## config.mk

```make
export PLATFORM = asap7
export DESIGN_NAME = pipe_stage_elastic
export DESIGN_NICKNAME = d
export VERILOG_FILES = /design/src/rtl/pipe_stage_elastic_pkg.sv /design/src/rtl/pipe_stage_elastic_slot.sv /design/src/rtl/pipe_stage_elastic.sv
export SDC_FILE = /design/constraint.sdc
export NUM_CORES = 1
export LEC_CHECK = 0
export BUFFER_PORTS_ARGS = -buffer_cell BUFx2_ASAP7_75t_R
export CORE_MARGIN = 3
export CORE_UTILIZATION = 25
export CORNER = BC
export DETAILED_ROUTE_END_ITERATION = 6
export PLACE_DENSITY = 0.55
export SYNTH_ARGS = -nofsm -noshare
export SYNTH_HDL_FRONTEND = slang
export SYNTH_HIERARCHICAL = 1
export SYNTH_MINIMUM_KEEP_SIZE = 0
export SYNTH_SLANG_ARGS = --single-unit
```

## constraint.sdc

```tcl
# times in ps, capacitances in fF
create_clock -name clk -period 278 [get_ports clk]
set_input_delay 13.9 -clock clk [delete_from_list [all_inputs] [get_ports clk]]
set_output_delay 13.9 -clock clk [all_outputs]
set_load 1 [all_outputs]
```

## src/rtl/pipe_stage_elastic_pkg.sv

```systemverilog
// Shared definitions for the elastic pipeline stage: control-bit positions, slot
// state encoding, default MEM->WB bundle widths and the occupancy update rule.
package pipe_stage_elastic_pkg;

    localparam int CTRL_MEMTOREG = 0;
    localparam int CTRL_REGWRITE = 1;
    localparam int CTRL_IOWRITE  = 2;
    localparam int CTRL_SEGCTRL  = 3;
    localparam int CTRL_LEDCTRL  = 4;

    localparam int MEM_WB_CTRL_W = 5;
    // rd_addr[4:0], ALUResult[31:0], MemData[31:0]
    localparam int MEM_WB_DATA_W = 69;

    typedef enum logic [1:0] {
        SLOT_EMPTY = 2'd0,
        SLOT_FULL  = 2'd1,
        SLOT_SKID  = 2'd2
    } slotState_t;

    // Accept and drain in the same cycle cancel out.
    function automatic logic [3:0] occNext(input logic [3:0] occ,
                                           input logic       accepted,
                                           input logic       drained);
        case ({accepted, drained})
            2'b10:   return occ + 4'd1;
            2'b01:   return occ - 4'd1;
            default: return occ;
        endcase
    endfunction

endpackage

```

## src/rtl/pipe_stage_elastic_slot.sv

```systemverilog
// One elastic slot: main register plus skid register, so the upstream ready can be
// a flop that never looks at the downstream ready in the same cycle.
module pipe_stage_elastic_slot
    import pipe_stage_elastic_pkg::*;
#(
    parameter int W = 8
) (
    input  logic         clk,
    input  logic         rstn,
    input  logic         flush,
    input  logic         inValid,
    output logic         inReady,
    input  logic [W-1:0] inPayload,
    output logic         outValid,
    input  logic         outReady,
    output logic [W-1:0] outPayload
);

    slotState_t   stateReg;
    logic [W-1:0] mainReg;
    logic [W-1:0] skidReg;
    logic         accept;
    logic         drain;

    assign accept     = inValid && inReady;
    assign drain      = outValid && outReady;
    assign outPayload = mainReg;

    // inReady and outValid are registered alongside the state so both are pure flop outputs.
    always_ff @(posedge clk or negedge rstn) begin
        if (!rstn) begin
            stateReg <= SLOT_EMPTY;
            mainReg  <= '0;
            skidReg  <= '0;
            inReady  <= 1'b1;
            outValid <= 1'b0;
        end else if (flush) begin
            stateReg <= SLOT_EMPTY;
            inReady  <= 1'b1;
            outValid <= 1'b0;
        end else begin
            case (stateReg)
                SLOT_EMPTY: begin
                    if (accept) begin
                        mainReg  <= inPayload;
                        stateReg <= SLOT_FULL;
                        outValid <= 1'b1;
                    end
                end
                SLOT_FULL: begin
                    if (accept && !drain) begin
                        skidReg  <= inPayload;
                        stateReg <= SLOT_SKID;
                        inReady  <= 1'b0;
                    end else if (drain && !accept) begin
                        stateReg <= SLOT_EMPTY;
                        outValid <= 1'b0;
                    end else if (accept && drain) begin
                        mainReg  <= inPayload;
                    end
                end
                SLOT_SKID: begin
                    if (drain) begin
                        mainReg  <= skidReg;
                        stateReg <= SLOT_FULL;
                        inReady  <= 1'b1;
                    end
                end
                default: begin
                    stateReg <= SLOT_EMPTY;
                    inReady  <= 1'b1;
                    outValid <= 1'b0;
                end
            endcase
        end
    end

endmodule

```

## src/rtl/pipe_stage_elastic.sv

```systemverilog
// Elastic pipeline register: STAGES cascaded skid slots carrying a control and a data
// bundle, with flush, bubble-masked control and a beat occupancy counter.
module pipe_stage_elastic
    import pipe_stage_elastic_pkg::*;
#(
    parameter int CTRL_W    = MEM_WB_CTRL_W,
    parameter int DATA_W    = MEM_WB_DATA_W,
    parameter int STAGES    = 1,
    parameter bit ZERO_DATA = 1'b0
) (
    input  logic              clk,
    input  logic              rstn,
    input  logic              flush,
    input  logic              in_valid,
    output logic              in_ready,
    input  logic [CTRL_W-1:0] in_ctrl,
    input  logic [DATA_W-1:0] in_data,
    output logic              out_valid,
    input  logic              out_ready,
    output logic [CTRL_W-1:0] out_ctrl,
    output logic [DATA_W-1:0] out_data,
    output logic [3:0]        occupancy
);

    localparam int W = CTRL_W + DATA_W;

    logic [STAGES-1:0] slotValid;
    logic [STAGES-1:0] slotReady;
    logic [W-1:0]      slotData [STAGES];
    logic [W-1:0]      lastPayload;
    logic [3:0]        occReg;

    genvar gi;
    generate
        for (gi = 0; gi < STAGES; gi++) begin : gSlot
            logic         upValid;
            logic [W-1:0] upData;
            logic         downReady;

            if (gi == 0) begin : gHead
                assign upValid = in_valid;
                assign upData  = {in_ctrl, in_data};
            end else begin : gChain
                assign upValid = slotValid[gi-1];
                assign upData  = slotData[gi-1];
            end

            if (gi == STAGES - 1) begin : gTail
                assign downReady = out_ready;
            end else begin : gInner
                assign downReady = slotReady[gi+1];
            end

            pipe_stage_elastic_slot #(.W(W)) uSlot (
                .clk        (clk),
                .rstn       (rstn),
                .flush      (flush),
                .inValid    (upValid),
                .inReady    (slotReady[gi]),
                .inPayload  (upData),
                .outValid   (slotValid[gi]),
                .outReady   (downReady),
                .outPayload (slotData[gi])
            );
        end
    endgenerate

    assign in_ready    = slotReady[0];
    assign out_valid   = slotValid[STAGES-1];
    assign lastPayload = slotData[STAGES-1];

    // Bubbles must never present a live RegWrite/ioWrite downstream.
    assign out_ctrl = lastPayload[W-1:DATA_W] & {CTRL_W{out_valid}};

    generate
        if (ZERO_DATA) begin : gZeroData
            assign out_data = lastPayload[DATA_W-1:0] & {DATA_W{out_valid}};
        end else begin : gHoldData
            assign out_data = lastPayload[DATA_W-1:0];
        end
    endgenerate

    always_ff @(posedge clk or negedge rstn) begin
        if (!rstn) begin
            occReg <= '0;
        end else if (flush) begin
            occReg <= '0;
        end else begin
            occReg <= occNext(occReg, in_valid && in_ready, out_valid && out_ready);
        end
    end

    assign occupancy = occReg;

endmodule
```

==> Word level (Yosys, flattened, before mapping) <==
Cells that the tools add are included.
{ "op_classes": {"eq_ne": 17, "bitwise_logic": 2, "n_mux": 23, "n_reduce_logical": 15, "addsub": 2} }
{ "ops": {"columns": ["op", "n"], "rows": [
  ["$mux W74", 5],
  ["$pmux W74 S3", 1],
  ["$mux W2", 5],
  ["$ne A2 B2 Y1 const B", 5],
  ["$ne A3 B2 Y1 const B", 3],
  ["$reduce_and A3 Y1", 3],
  ["$pmux W4 S2", 1],
  ["$mux W1", 7],
  ["$reduce_and A7 Y1", 1],
  ["$ne A3 B3 Y1 const B", 2],
  ["$pmux W1 S3", 2],
  ["$pmux W2 S3", 1],
  ["$reduce_bool A3 Y1", 2],
  ["$and A5 B5 Y5", 1],
  ["$logic_and A1 B1 Y1", 5],
  ["$add A4 B1 Y4 const B", 1],
  ["$eq A2 B1 Y1 const B", 2],
  ["$eq A2 B2 Y1 const B", 2],
  ["$mux W4", 1],
  ["$ne A2 B1 Y1 const B", 2],
  ["$ne A4 B2 Y1 const B", 1],
  ["$reduce_and A4 Y1", 1],
  ["$sub A4 B1 Y4 const B", 1],
  ["$logic_not A1 Y1", 2],
  ["other kinds (2)", 2]
]} }
{ "totals": {"word_cells": 65, "ff_bits": 156, "inputBits": 79, "out_inout_bits": 80} }

==> Longest topological paths before layout <==
Gate-level depths: netlist of the first run.
{ "logic_depth": {"ltp_word": 7, "depth_mapped": 8, "depth_no_buf": 8} }

==> Hierarchy <==
Netlist of the first run, hierarchy kept.
{ "modules_own_cells": {"columns": ["mod", "instances", "area_per_inst_um2", "seq_area_each_um2", "cells_per_inst"], "rows": [
  ["pipe_stage_elastic_slot", 1, 105.545, 57.620, 677],
  ["pipe_stage_elastic", 1, 5.540, 1.516, 44]
]} }

==> Worst setup path after synthesis of the first run <==
OpenSTA, ideal clock, no wires.
{ "synth_timing": {"path_kind": "reg-to-reg", "startpoint": "reg gSlot[0].uSlot.outValid", "endpoint": "reg occReg[2], in the netlist occupancy[2]", "stages_incl_launch_ff": 9, "setup_slack_ps": 77.0, "n_path_buf": 0, "setup_ps": 14.7, "period_less_slack_ps": 201.0, "arrival_ps": 186.3, "cell_sequence": "DFFASRHQNx1 > INVx5 > AND2x4 > AND2x2 > FAx1 > INVx1 > AND3x1 > OA31x2 > OA21x2"} }
{ "synth_via": {"elab_chain_cells": 4, "elab_cells_between_ends": 6, "cone_classes": "2 x eq/ne; 2 x mux; 2 x reduce/logical"} }
{ "synth_rtl": {"columns": ["item", "line_no", "source"], "rows": [
  ["from (decl)", "pipe_stage_elastic_slot.sv:14", "output logic outValid,"],
  ["from (signal assigned)", "pipe_stage_elastic_slot.sv:36", "outValid <= 1'b0;"],
  ["from (signal assigned)", "pipe_stage_elastic_slot.sv:40", "outValid <= 1'b0;"],
  ["from (signal assigned)", "pipe_stage_elastic_slot.sv:47", "outValid <= 1'b1;"],
  ["$logic_and A1 B1 Y1 *", "pipe_stage_elastic.sv:89", "occReg <= occNext(occReg, in_valid && in_ready, out_valid && out_ready);"],
  ["$eq A2 B1 Y1 or $eq A2 B2 Y1 (tied branches)", "pipe_stage_elastic_pkg.sv:25", "case ({accepted, drained})"],
  ["$pmux W4 S2", "pipe_stage_elastic_pkg.sv:25", null],
  ["$mux W4", "pipe_stage_elastic.sv:86", "end else if (flush) begin"],
  ["to (signal assigned)", "pipe_stage_elastic.sv:89", null],
  ["to (decl)", "pipe_stage_elastic.sv:31", "logic [3:0] occReg;"]
]} }
Mark *: on every way between the ends. The rest lies on a longest branch, timed or not.
A chain may end at the register's enable or synchronous reset.

==> Final worst setup path of the first run <==
{ "layout_timing": {"startpoint": "reg gSlot[0].uSlot.inReady", "endpoint": "reg gSlot[0].uSlot.skidReg[54]"} }
{ "layout_via": {"elab_chain_cells": 3} }
{ "layout_rtl": {"columns": ["item", "line_no", "source"], "rows": [
  ["from (decl)", "pipe_stage_elastic_slot.sv:12", "output logic inReady,"],
  ["from (signal assigned)", "pipe_stage_elastic_slot.sv:35", "inReady <= 1'b1;"],
  ["from (signal assigned)", "pipe_stage_elastic_slot.sv:39", "inReady <= 1'b1;"],
  ["from (signal assigned)", "pipe_stage_elastic_slot.sv:54", "inReady <= 1'b0;"],
  ["$logic_and A1 B1 Y1", "pipe_stage_elastic_slot.sv:25", "assign accept = inValid && inReady;"],
  ["$logic_and A1 B1 Y1", "pipe_stage_elastic_slot.sv:51", "if (accept && !drain) begin"],
  ["$reduce_and A3 Y1 (no source line)", null, null],
  ["to (signal assigned)", "pipe_stage_elastic_slot.sv:52", "skidReg <= inPayload;"],
  ["to (decl)", "pipe_stage_elastic_slot.sv:21", "logic [W-1:0] skidReg;"]
]} }
No other way between the ends.

==> metrics.json, run 1 <==
{
  "clocking": {
    "clock-root-buffer": "BUFx4_ASAP7_75t_R",
    "clk-insertion-delay-late_ps": 73,
    "cts.clk_slew.worst_paths_ps": 13,
    "tritoncts_clock_tree": "built",
    "clock_sink_count": 156,
    "cts.repair_timing.setup_buffer_count": 0,
    "cts_made_buffers": 17,
    "clock_tree.htree_level_count": 4,
    "cts.path.max_buffers": 2
  },
  "floorplanning": {
    "num_rows": 77,
    "core_region_area_sq_um": 436.7,
    "floorplan.initialDensity_pct": 25.44,
    "die_area_sq_um": 733.3,
    "boundaryPins": 159,
    "die_height_um": 27.08,
    "dieWidth_um": 27.08
  },
  "logic_synthesis": {
    "synth.yosys.seq_area_share_pct": 53.24,
    "netlist.top_cell.by_area": "DFFASRHQNx1_ASAP7_75t_R",
    "avgSynthCellArea_sq_um": 0.1541,
    "ys_dominant_reg_cell": "DFFASRHQNx1_ASAP7_75t_R",
    "netlist_top_cells_area": "DFFASRHQNx1_ASAP7_75t_R 53%, AOI21x1_ASAP7_75t_R 7.9%, OA211x2_ASAP7_75t_R 7.9%",
    "synth_seq_cells": 156,
    "netlist_instances": 721,
    "netlist.area_leader.share_pct": 53.24,
    "synth_async_sr_flop_share_pct": 100.0,
    "syn_area_sq_um": 111.1,
    "netlist-cell-type-count": 34,
    "yosys_warnings": 33
  },
  "routing": {
    "drt_wl_total_mm": 2.972,
    "routed_wire_length_per_instance_um": 1.932,
    "pre_antenna_drt_iters": 4,
    "initialDrtViolationCount": 237,
    "vias_post_dr": 9014,
    "drcViolationCount": 0,
    "routed_via_density": 5.861,
    "ant_nets": 0
  },
  "setup_path": {
    "worst_setup_path_start_kind": "flip-flop",
    "critPathRequiredTime_ps": 343,
    "timing.reg2reg.setup_slack_ps": 38,
    "crit_path_buffers_inverters": 3,
    "crit_type": "flip-flop to flip-flop",
    "cp_data_arrival_time_ps": 305,
    "worst_path_dominant_cell_family": "simple AND/OR/NAND/NOR gates",
    "cp_slowest_stage_delay_ps": 48,
    "critical_path.max_fanout": 32,
    "critical_path_sink_type": "flip-flop",
    "crit_path_cell_trace": "INVx4 -> AND3x1 -> AND3x4 -> BUFx6f -> NOR2x1 -> AO21x1 -> BUFx2",
    "worst_path_max_delay_cell": "DFFASRHQNx1_ASAP7_75t_R"
  },
  "grt": {
    "remaining_global_route_overflow": 0,
    "grtUsageTotal_pct": 4.812,
    "grt_start_max_net_pins": 75,
    "grt_pass1_vias": 8085,
    "grt_pass1_wl_mm": 4.425
  },
  "timing": {
    "report.final.hold_viol_count": 0,
    "period_minus_slack_ps": 239.9,
    "fin_crit_sh_pct": 86.30,
    "setup_total_negative_slack_ps": 0,
    "fmax_mhz": 4168,
    "worst_clock_skew_ps": 10.55,
    "setup_viol": 0,
    "max-slew-margin-rel_pct": 48.53,
    "unrepaired_setup_endpoints_after_global_routing": "no",
    "worst_slew_pin_slew_ps": 164.7,
    "finalMaxSlewViolations": 0
  },
  "finish": {
    "most-common-layout-cells": "500 x BUFx2_ASAP7_75t_R, 156 x DFFASRHQNx1_ASAP7_75t_R, 156 x TIEHIx1_ASAP7_75t_R",
    "final_cells": 1538,
    "ff_latch_area_sq_um": 59.14,
    "final_common_cell": "BUFx2_ASAP7_75t_R",
    "fillers": 2046,
    "post_route_cells_drive_above_1_share_pct": 47.54,
    "n_antenna_cell": 0,
    "areaGrowthSynthToFinish_pct": 45.94,
    "multiInputGateArea_sq_um": 42.89,
    "finish.net_count": 1454
  },
  "pwr": {
    "finalPower_uw": 3658,
    "p_leak_uw": 0.08132,
    "cellPowerDensity_mw_per_mm2": 22560,
    "ir_worst_vdd_mv": 6.396
  },
  "run_status": {
    "outcome": "completed"
  },
  "job": {
    "timing.max_cap.violations": 0
  },
  "placed_design": {
    "numPlacedInstances": 1166,
    "placement.io_buffers": 158,
    "gp_routability_congestion": 0.5185,
    "hpwlAfterDp_mm": 2.023
  },
  "min_path": {
    "hold_path.class": "primary input to flip-flop"
  }
}
[logic make-up (layout without fill, tap and decap cells)]
group	after synthesis	count (layout)	synth area share, %
compound gates	242	242	23.43
xor+xnor	2	2	0.3019
fa+ha+maj	1	1	0.1838
buf+inv	136	645	8.124
flops	156	156	53.24
other cells	2	156	0.07875
simple gates	182	182	14.65
[registers in the layout (all words and copies together), names as in the netlist]
| signal | flops |
|---|---|
| gSlot.uSlot/outPayload | 74 |
| gSlot.uSlot/skidReg | 74 |
| occupancy | 4 |
| gSlot.uSlot/stateReg | 2 |
| gSlot.uSlot/inReady | 1 |
| gSlot.uSlot/outValid | 1 |
[path summary, 6_finish.rpt]
kind	start	end	cells after the start
max in group asynchronous	rstn	gSlot[0].uSlot/inReady	6
setup / recovery	gSlot[0].uSlot/inReady	gSlot[0].uSlot/skidReg[54]	7
hold / removal	in_data[62]	gSlot[0].uSlot/skidReg[62]	6
setup reg to reg	gSlot[0].uSlot/inReady	gSlot[0].uSlot/skidReg[54]	7
hold reg to reg	gSlot[0].uSlot/outPayload[65]	gSlot[0].uSlot/outPayload[65]	1
min in group asynchronous	rstn	gSlot[0].uSlot/outPayload[61]	6
[report_power, final]
part | switching (uW) | internal [uW]
Sequential | 261 | 1320
Clock | 348 | 480
Combinational | 511 | 739
[final cells by class]
type	instances	area share (%)
Clock buffer	22	2.797
Clock inverter	7	0.3777
Inverter	87	2.428
Multi-Input combinational cell	427	26.46
Sequential cell	156	36.48
Tap cell	154	2.770
Tie cell	156	4.209
Timing Repair Buffer	529	24.48
[synth_stat cells (3+ instances only)]
cell,number
BUFx3_ASAP7_75t_R,7
BUFx2_ASAP7_75t_R,19
BUFx6f_ASAP7_75t_R,16
AO21x1_ASAP7_75t_R,82
AND2x2_ASAP7_75t_R,8
OA211x2_ASAP7_75t_R,75
INVx1_ASAP7_75t_R,83
DFFASRHQNx1_ASAP7_75t_R,156
NAND2x1_ASAP7_75t_R,81
OA21x2_ASAP7_75t_R,4
OAI21x1_ASAP7_75t_R,3
NOR2x1_ASAP7_75t_R,74
AND4x1_ASAP7_75t_R,3
BUFx4f_ASAP7_75t_R,3
BUFx4_ASAP7_75t_R,4
AOI21x1_ASAP7_75t_R,75
AND3x1_ASAP7_75t_R,4
OR3x1_ASAP7_75t_R,5
[tightest hold or removal path, cell delays in order]
cell and delay (ps):
BUFx2_ASAP7_75t_R 10, BUFx2_ASAP7_75t_R 12, BUFx2_ASAP7_75t_R 12, BUFx2_ASAP7_75t_R 14
AO21x1_ASAP7_75t_R 14, BUFx2_ASAP7_75t_R 12
[metal layers]
metal | track usage, % | vias to the layer above | wire length (um)
M7 | 0 | - | 0
M6 | 0 | 0 | 0
M5 | 2.176 | 0 | 182
M4 | 2.980 | 116 | 345
M3 | 8.925 | 441 | 1372
M2 | 9.658 | 4934 | 1072
M1 | - | 3523 | -
[timing repair]
item,in CTS,in global routing
hold buffers,240,103
hold endpoints to repair,198,147
gates resized for setup,0,0
[metrics by stage]
stage	util (%)	cell area (sq um)	setup slack, ps	hold WS [ps]
global route	37.12	162.1	32.06	-0.001374
finish	37.12	162.1	38.08	5.164
floorplan	-	117.8	77.05	-11.89
detailed placement	30.22	132.0	49.11	30.95
global placement	30.22	132.0	48.63	30.80
CTS	35.40	154.6	42.75	-10.50
Note: power is estimated with default switching activity, not from simulation.
==> inputs of run 2 (changes only) <==
- PLACE_DENSITY: 0.55 -> not set
- PLACE_DENSITY_LB_ADDON: not set -> 0.3
- clock period: 278 -> 245 ps (I/O delays scaled with it)
==> metrics.json, run 2 (synthesized netlist as in run 1, its figures left out) <==
{
  "setup_path": {
    "regToRegEndpoint": "gSlot[0].uSlot/outPayload[53]",
    "worst_path_max_delay_cell": "DFFASRHQNx1_ASAP7_75t_R",
    "worst_setup_path_start_kind": "flip-flop",
    "cp_slowest_stage_delay": {"value": 52, "unit": "ps", "change": "+4 ps"},
    "cp_data_arrival_time": {"value": 290, "unit": "ps", "change": "-15 ps"},
    "crit_path_buffers_inverters": {"value": 2, "change": "-1"},
    "critical_path.reg2reg.startpoint": "gSlot[0].uSlot/outValid",
    "critical_path.max_fanout": {"value": 37, "change": "+16%"},
    "timing.critical_path.depth": {"value": 6, "change": "-1"},
    "timing.reg2reg.setup_slack": {"value": 5, "unit": "ps", "change": "-33 ps"},
    "worst_path_dominant_cell_family": "compound AO/OA/AOI/OAI gates",
    "rr_worst_depth": {"value": 6, "change": "-1"},
    "critical_path_sink_type": "flip-flop",
    "critical_path.most_common_cell": "OA211x2_ASAP7_75t_R",
    "critPathRequiredTime": {"value": 295, "unit": "ps", "change": "-47 ps"},
    "crit_type": "flip-flop to flip-flop",
    "crit_path_cell_trace": "INVx5 -> AO21x1 -> OA211x2 -> BUFx6f -> OA211x2 -> AOI21x1"
  },
  "floorplanning": {
    "floorplan.initialDensity": {"value": 25.44, "unit": "%", "change": "unchanged"},
    "core_region_area": {"value": 436.7, "unit": "sq um", "change": "unchanged"},
    "die_height": {"value": 27.08, "unit": "um", "change": "unchanged"},
    "dieWidth": {"value": 27.08, "unit": "um", "change": "unchanged"},
    "num_rows": {"value": 77, "change": "unchanged"},
    "boundaryPins": {"value": 159, "change": "unchanged"},
    "die_area": {"value": 733.3, "unit": "sq um", "change": "unchanged"}
  },
  "finish": {
    "ff_latch_area": {"value": 59.14, "unit": "sq um", "change": "unchanged"},
    "fillers": {"value": 2050, "change": "+0.20%"},
    "post_route_cells_drive_above_1_share": {"value": 46.89, "unit": "%", "change": "-0.65 points"},
    "final_common_cell": "BUFx2_ASAP7_75t_R",
    "finish.net_count": {"value": 1435, "change": "-1.3%"},
    "areaGrowthSynthToFinish_pct": 44.91,
    "n_antenna_cell": {"value": 0, "change": "unchanged"},
    "layout.core_utilization": {"value": 36.86, "unit": "%", "change": "-0.26 points"},
    "final_design_area_excluding_fillers": {"value": 161.0, "unit": "sq um", "change": "-0.70%"},
    "most-common-layout-cells": "477 x BUFx2_ASAP7_75t_R, 156 x DFFASRHQNx1_ASAP7_75t_R, 156 x TIEHIx1_ASAP7_75t_R",
    "multiInputGateArea": {"value": 42.89, "unit": "sq um", "change": "unchanged"}
  },
  "placed_design": {
    "dp_slack": {"value": 21.32, "unit": "ps", "change": "-27.79 ps"},
    "gp_routability_congestion": {"value": 0.5330, "change": "+2.8%"},
    "placement.io_buffers": {"value": 158, "change": "unchanged"},
    "hpwlAfterDp": {"value": 2.053, "unit": "mm", "change": "+1.5%"},
    "detailed_place.area": {"value": 132.7, "unit": "sq um", "change": "+0.53%"}
  },
  "pwr": {
    "p_leak": {"value": 0.08080, "unit": "uW", "change": "-0.63%"},
    "cellPowerDensity": {"value": 25470, "unit": "mW/mm^2", "change": "+13%"},
    "finalPower": {"value": 4100, "unit": "uW", "change": "+12%"},
    "ir_worst_vdd": {"value": 7.418, "unit": "mV", "change": "+16%"}
  },
  "routing": {
    "vias_post_dr": {"value": 9002, "change": "-0.13%"},
    "routed_wire_length_per_instance": {"value": 2.011, "unit": "um", "change": "+4.1%"},
    "initialDrtViolationCount": {"value": 128, "change": "-46%"},
    "routedLengthm2": {"value": 1.137, "unit": "mm", "change": "+6.1%"},
    "total_m4_wirelength_after_detailed_routing": {"value": 341, "unit": "um", "change": "-1.2%"},
    "routed_via_density": {"value": 5.918, "change": "+0.98%"},
    "wl_m3": {"value": 1.416, "unit": "mm", "change": "+3.2%"},
    "drcViolationCount": {"value": 0, "change": "unchanged"},
    "ant_nets": {"value": 0, "change": "unchanged"},
    "drt_wl_total": {"value": 3.059, "unit": "mm", "change": "+2.9%"},
    "highest_layer": "M5",
    "pre_antenna_drt_iters": {"value": 4, "change": "unchanged"}
  },
  "min_path": {
    "hold_end": "gSlot[0].uSlot/skidReg[48]",
    "min_path_cells": {"value": 6, "change": "unchanged"},
    "hold_path.class": "primary input to flip-flop",
    "worst_hold_startpoint": "in_data[48]"
  },
  "timing": {
    "worst_slew_pin_slew": {"value": 155.2, "unit": "ps", "change": "-9.476 ps"},
    "finalMaxSlewViolations": {"value": 0, "change": "unchanged"},
    "fin_crit_sh": {"value": 97.84, "unit": "%", "change": "+12 points"},
    "setup_total_negative_slack": {"value": 0, "unit": "ps", "change": "unchanged"},
    "report.final.hold_viol_count": {"value": 0, "change": "unchanged"},
    "period_minus_slack": {"value": 239.7, "unit": "ps", "change": "-0.2079 ps"},
    "max-slew-margin-rel": {"value": 51.49, "unit": "%", "change": "+3.0 points"},
    "unrepaired_setup_endpoints_after_global_routing": "no",
    "fmax": {"value": 4172, "unit": "MHz", "change": "about the same"},
    "post-route-worst-setup-slack": {"value": 5.292, "unit": "ps", "change": "-32.79 ps"},
    "worst_clock_skew": {"value": 3.784, "unit": "ps", "change": "-6.766 ps"},
    "setup_viol": {"value": 0, "change": "unchanged"}
  },
  "clocking": {
    "clock_sink_count": {"value": 156, "change": "unchanged"},
    "cts.clk_slew.worst_paths": {"value": 13, "unit": "ps", "change": "about the same"},
    "clock-root-buffer": "BUFx4_ASAP7_75t_R",
    "tritoncts_clock_tree": "built",
    "clk-insertion-delay-late": {"value": 66, "unit": "ps", "change": "-7 ps"},
    "clock_tree.htree_level_count": {"value": 4, "change": "unchanged"},
    "cts_made_buffers": {"value": 17, "change": "unchanged"},
    "cts.path.max_buffers": {"value": 2, "change": "unchanged"}
  },
  "grt": {
    "grt_pass1_wl": {"value": 4.587, "unit": "mm", "change": "+3.7%"},
    "grtUsageTotal": {"value": 5.041, "unit": "%", "change": "+0.23 points"},
    "grt_start_max_net_pins": {"value": 39, "change": "-48%"},
    "remaining_global_route_overflow": {"value": 0, "change": "unchanged"},
    "grt_pass1_vias": {"value": 8210, "change": "+1.5%"}
  },
  "run_status": {
    "outcome": "completed"
  },
  "job": {
    "timing.max_cap.violations": {"value": 0, "change": "unchanged"}
  }
}
[run 2: changes by cell type in the layout (fill, tap and decap cells not counted), moves of 2 or more]
| cell | before | now |
|---|---|---|
| BUFx3_ASAP7_75t_R | 17 | 25 |
| BUFx12_ASAP7_75t_R | 5 | 1 |
| BUFx6f_ASAP7_75t_R | 12 | 9 |
| BUFx2_ASAP7_75t_R | 500 | 477 |
| BUFx8_ASAP7_75t_R | 0 | 2 |
[run 2: final cells by class]
cell class | instances | area share [%]
well taps | 154 | 2.790
clock buffers | 23 | 2.590
repair buffers | 510 | 23.98
clock inverters | 8 | 0.5706
inverters | 87 | 2.445
multi-input cells | 427 | 26.65
tie cells | 156 | 4.239
flip-flops and latches | 156 | 36.74
[run 2: worst max path at each step]
stage / from / to
6_report: gSlot[0].uSlot/outValid / gSlot[0].uSlot/outPayload[53]
5_1_grt: gSlot[0].uSlot/outValid / gSlot[0].uSlot/outPayload[61]
4_1_cts: gSlot[0].uSlot/inReady / gSlot[0].uSlot/skidReg[48]
3_5_place_dp: gSlot[0].uSlot/outValid / gSlot[0].uSlot/outPayload[59]
3_3_place_gp: gSlot[0].uSlot/outValid / gSlot[0].uSlot/outPayload[57]
2_1_floorplan: gSlot[0].uSlot/outValid / occupancy[2]
[run 2: per-layer routing]
metal,track usage (%),up-vias
M2,10.22,4949
M6,0,0
M1,-,3487
M3,9.446,458
M7,0,-
M5,1.924,0
M4,3.221,108
[run 2: per-stage QoR]
step | cells | hold slack (ps)
after global placement | 1172 | 29.26
final | 1521 | 7.333
after floorplan | 875 | -13.54
after detailed placement | 1172 | 29.24
after CTS | 1445 | -12.17
after global routing | 1521 | 0.7499
[run 2: repair_timing]
action / CTS / global route
setup endpoints to repair: 0 / 6
hold buffers: 242 / 75
resized for setup: 0 / 1
hold endpoints to repair: 194 / 149
setup buffers: 0 / 1
[run 2: worst reg2reg max path: cells and delay by family, from the launching register on]
| kind | cells | stage delay [ps] |
|---|---|---|
| flops | 1 | 52 |
| compound gates | 4 | 141 |
| buf+inv | 2 | 31 |
[run 2: power breakdown]
group          total, uW  switching (uW)  internal [uW]
clock network        884             397            487
logic               1430             588            840
registers           1790             293           1500
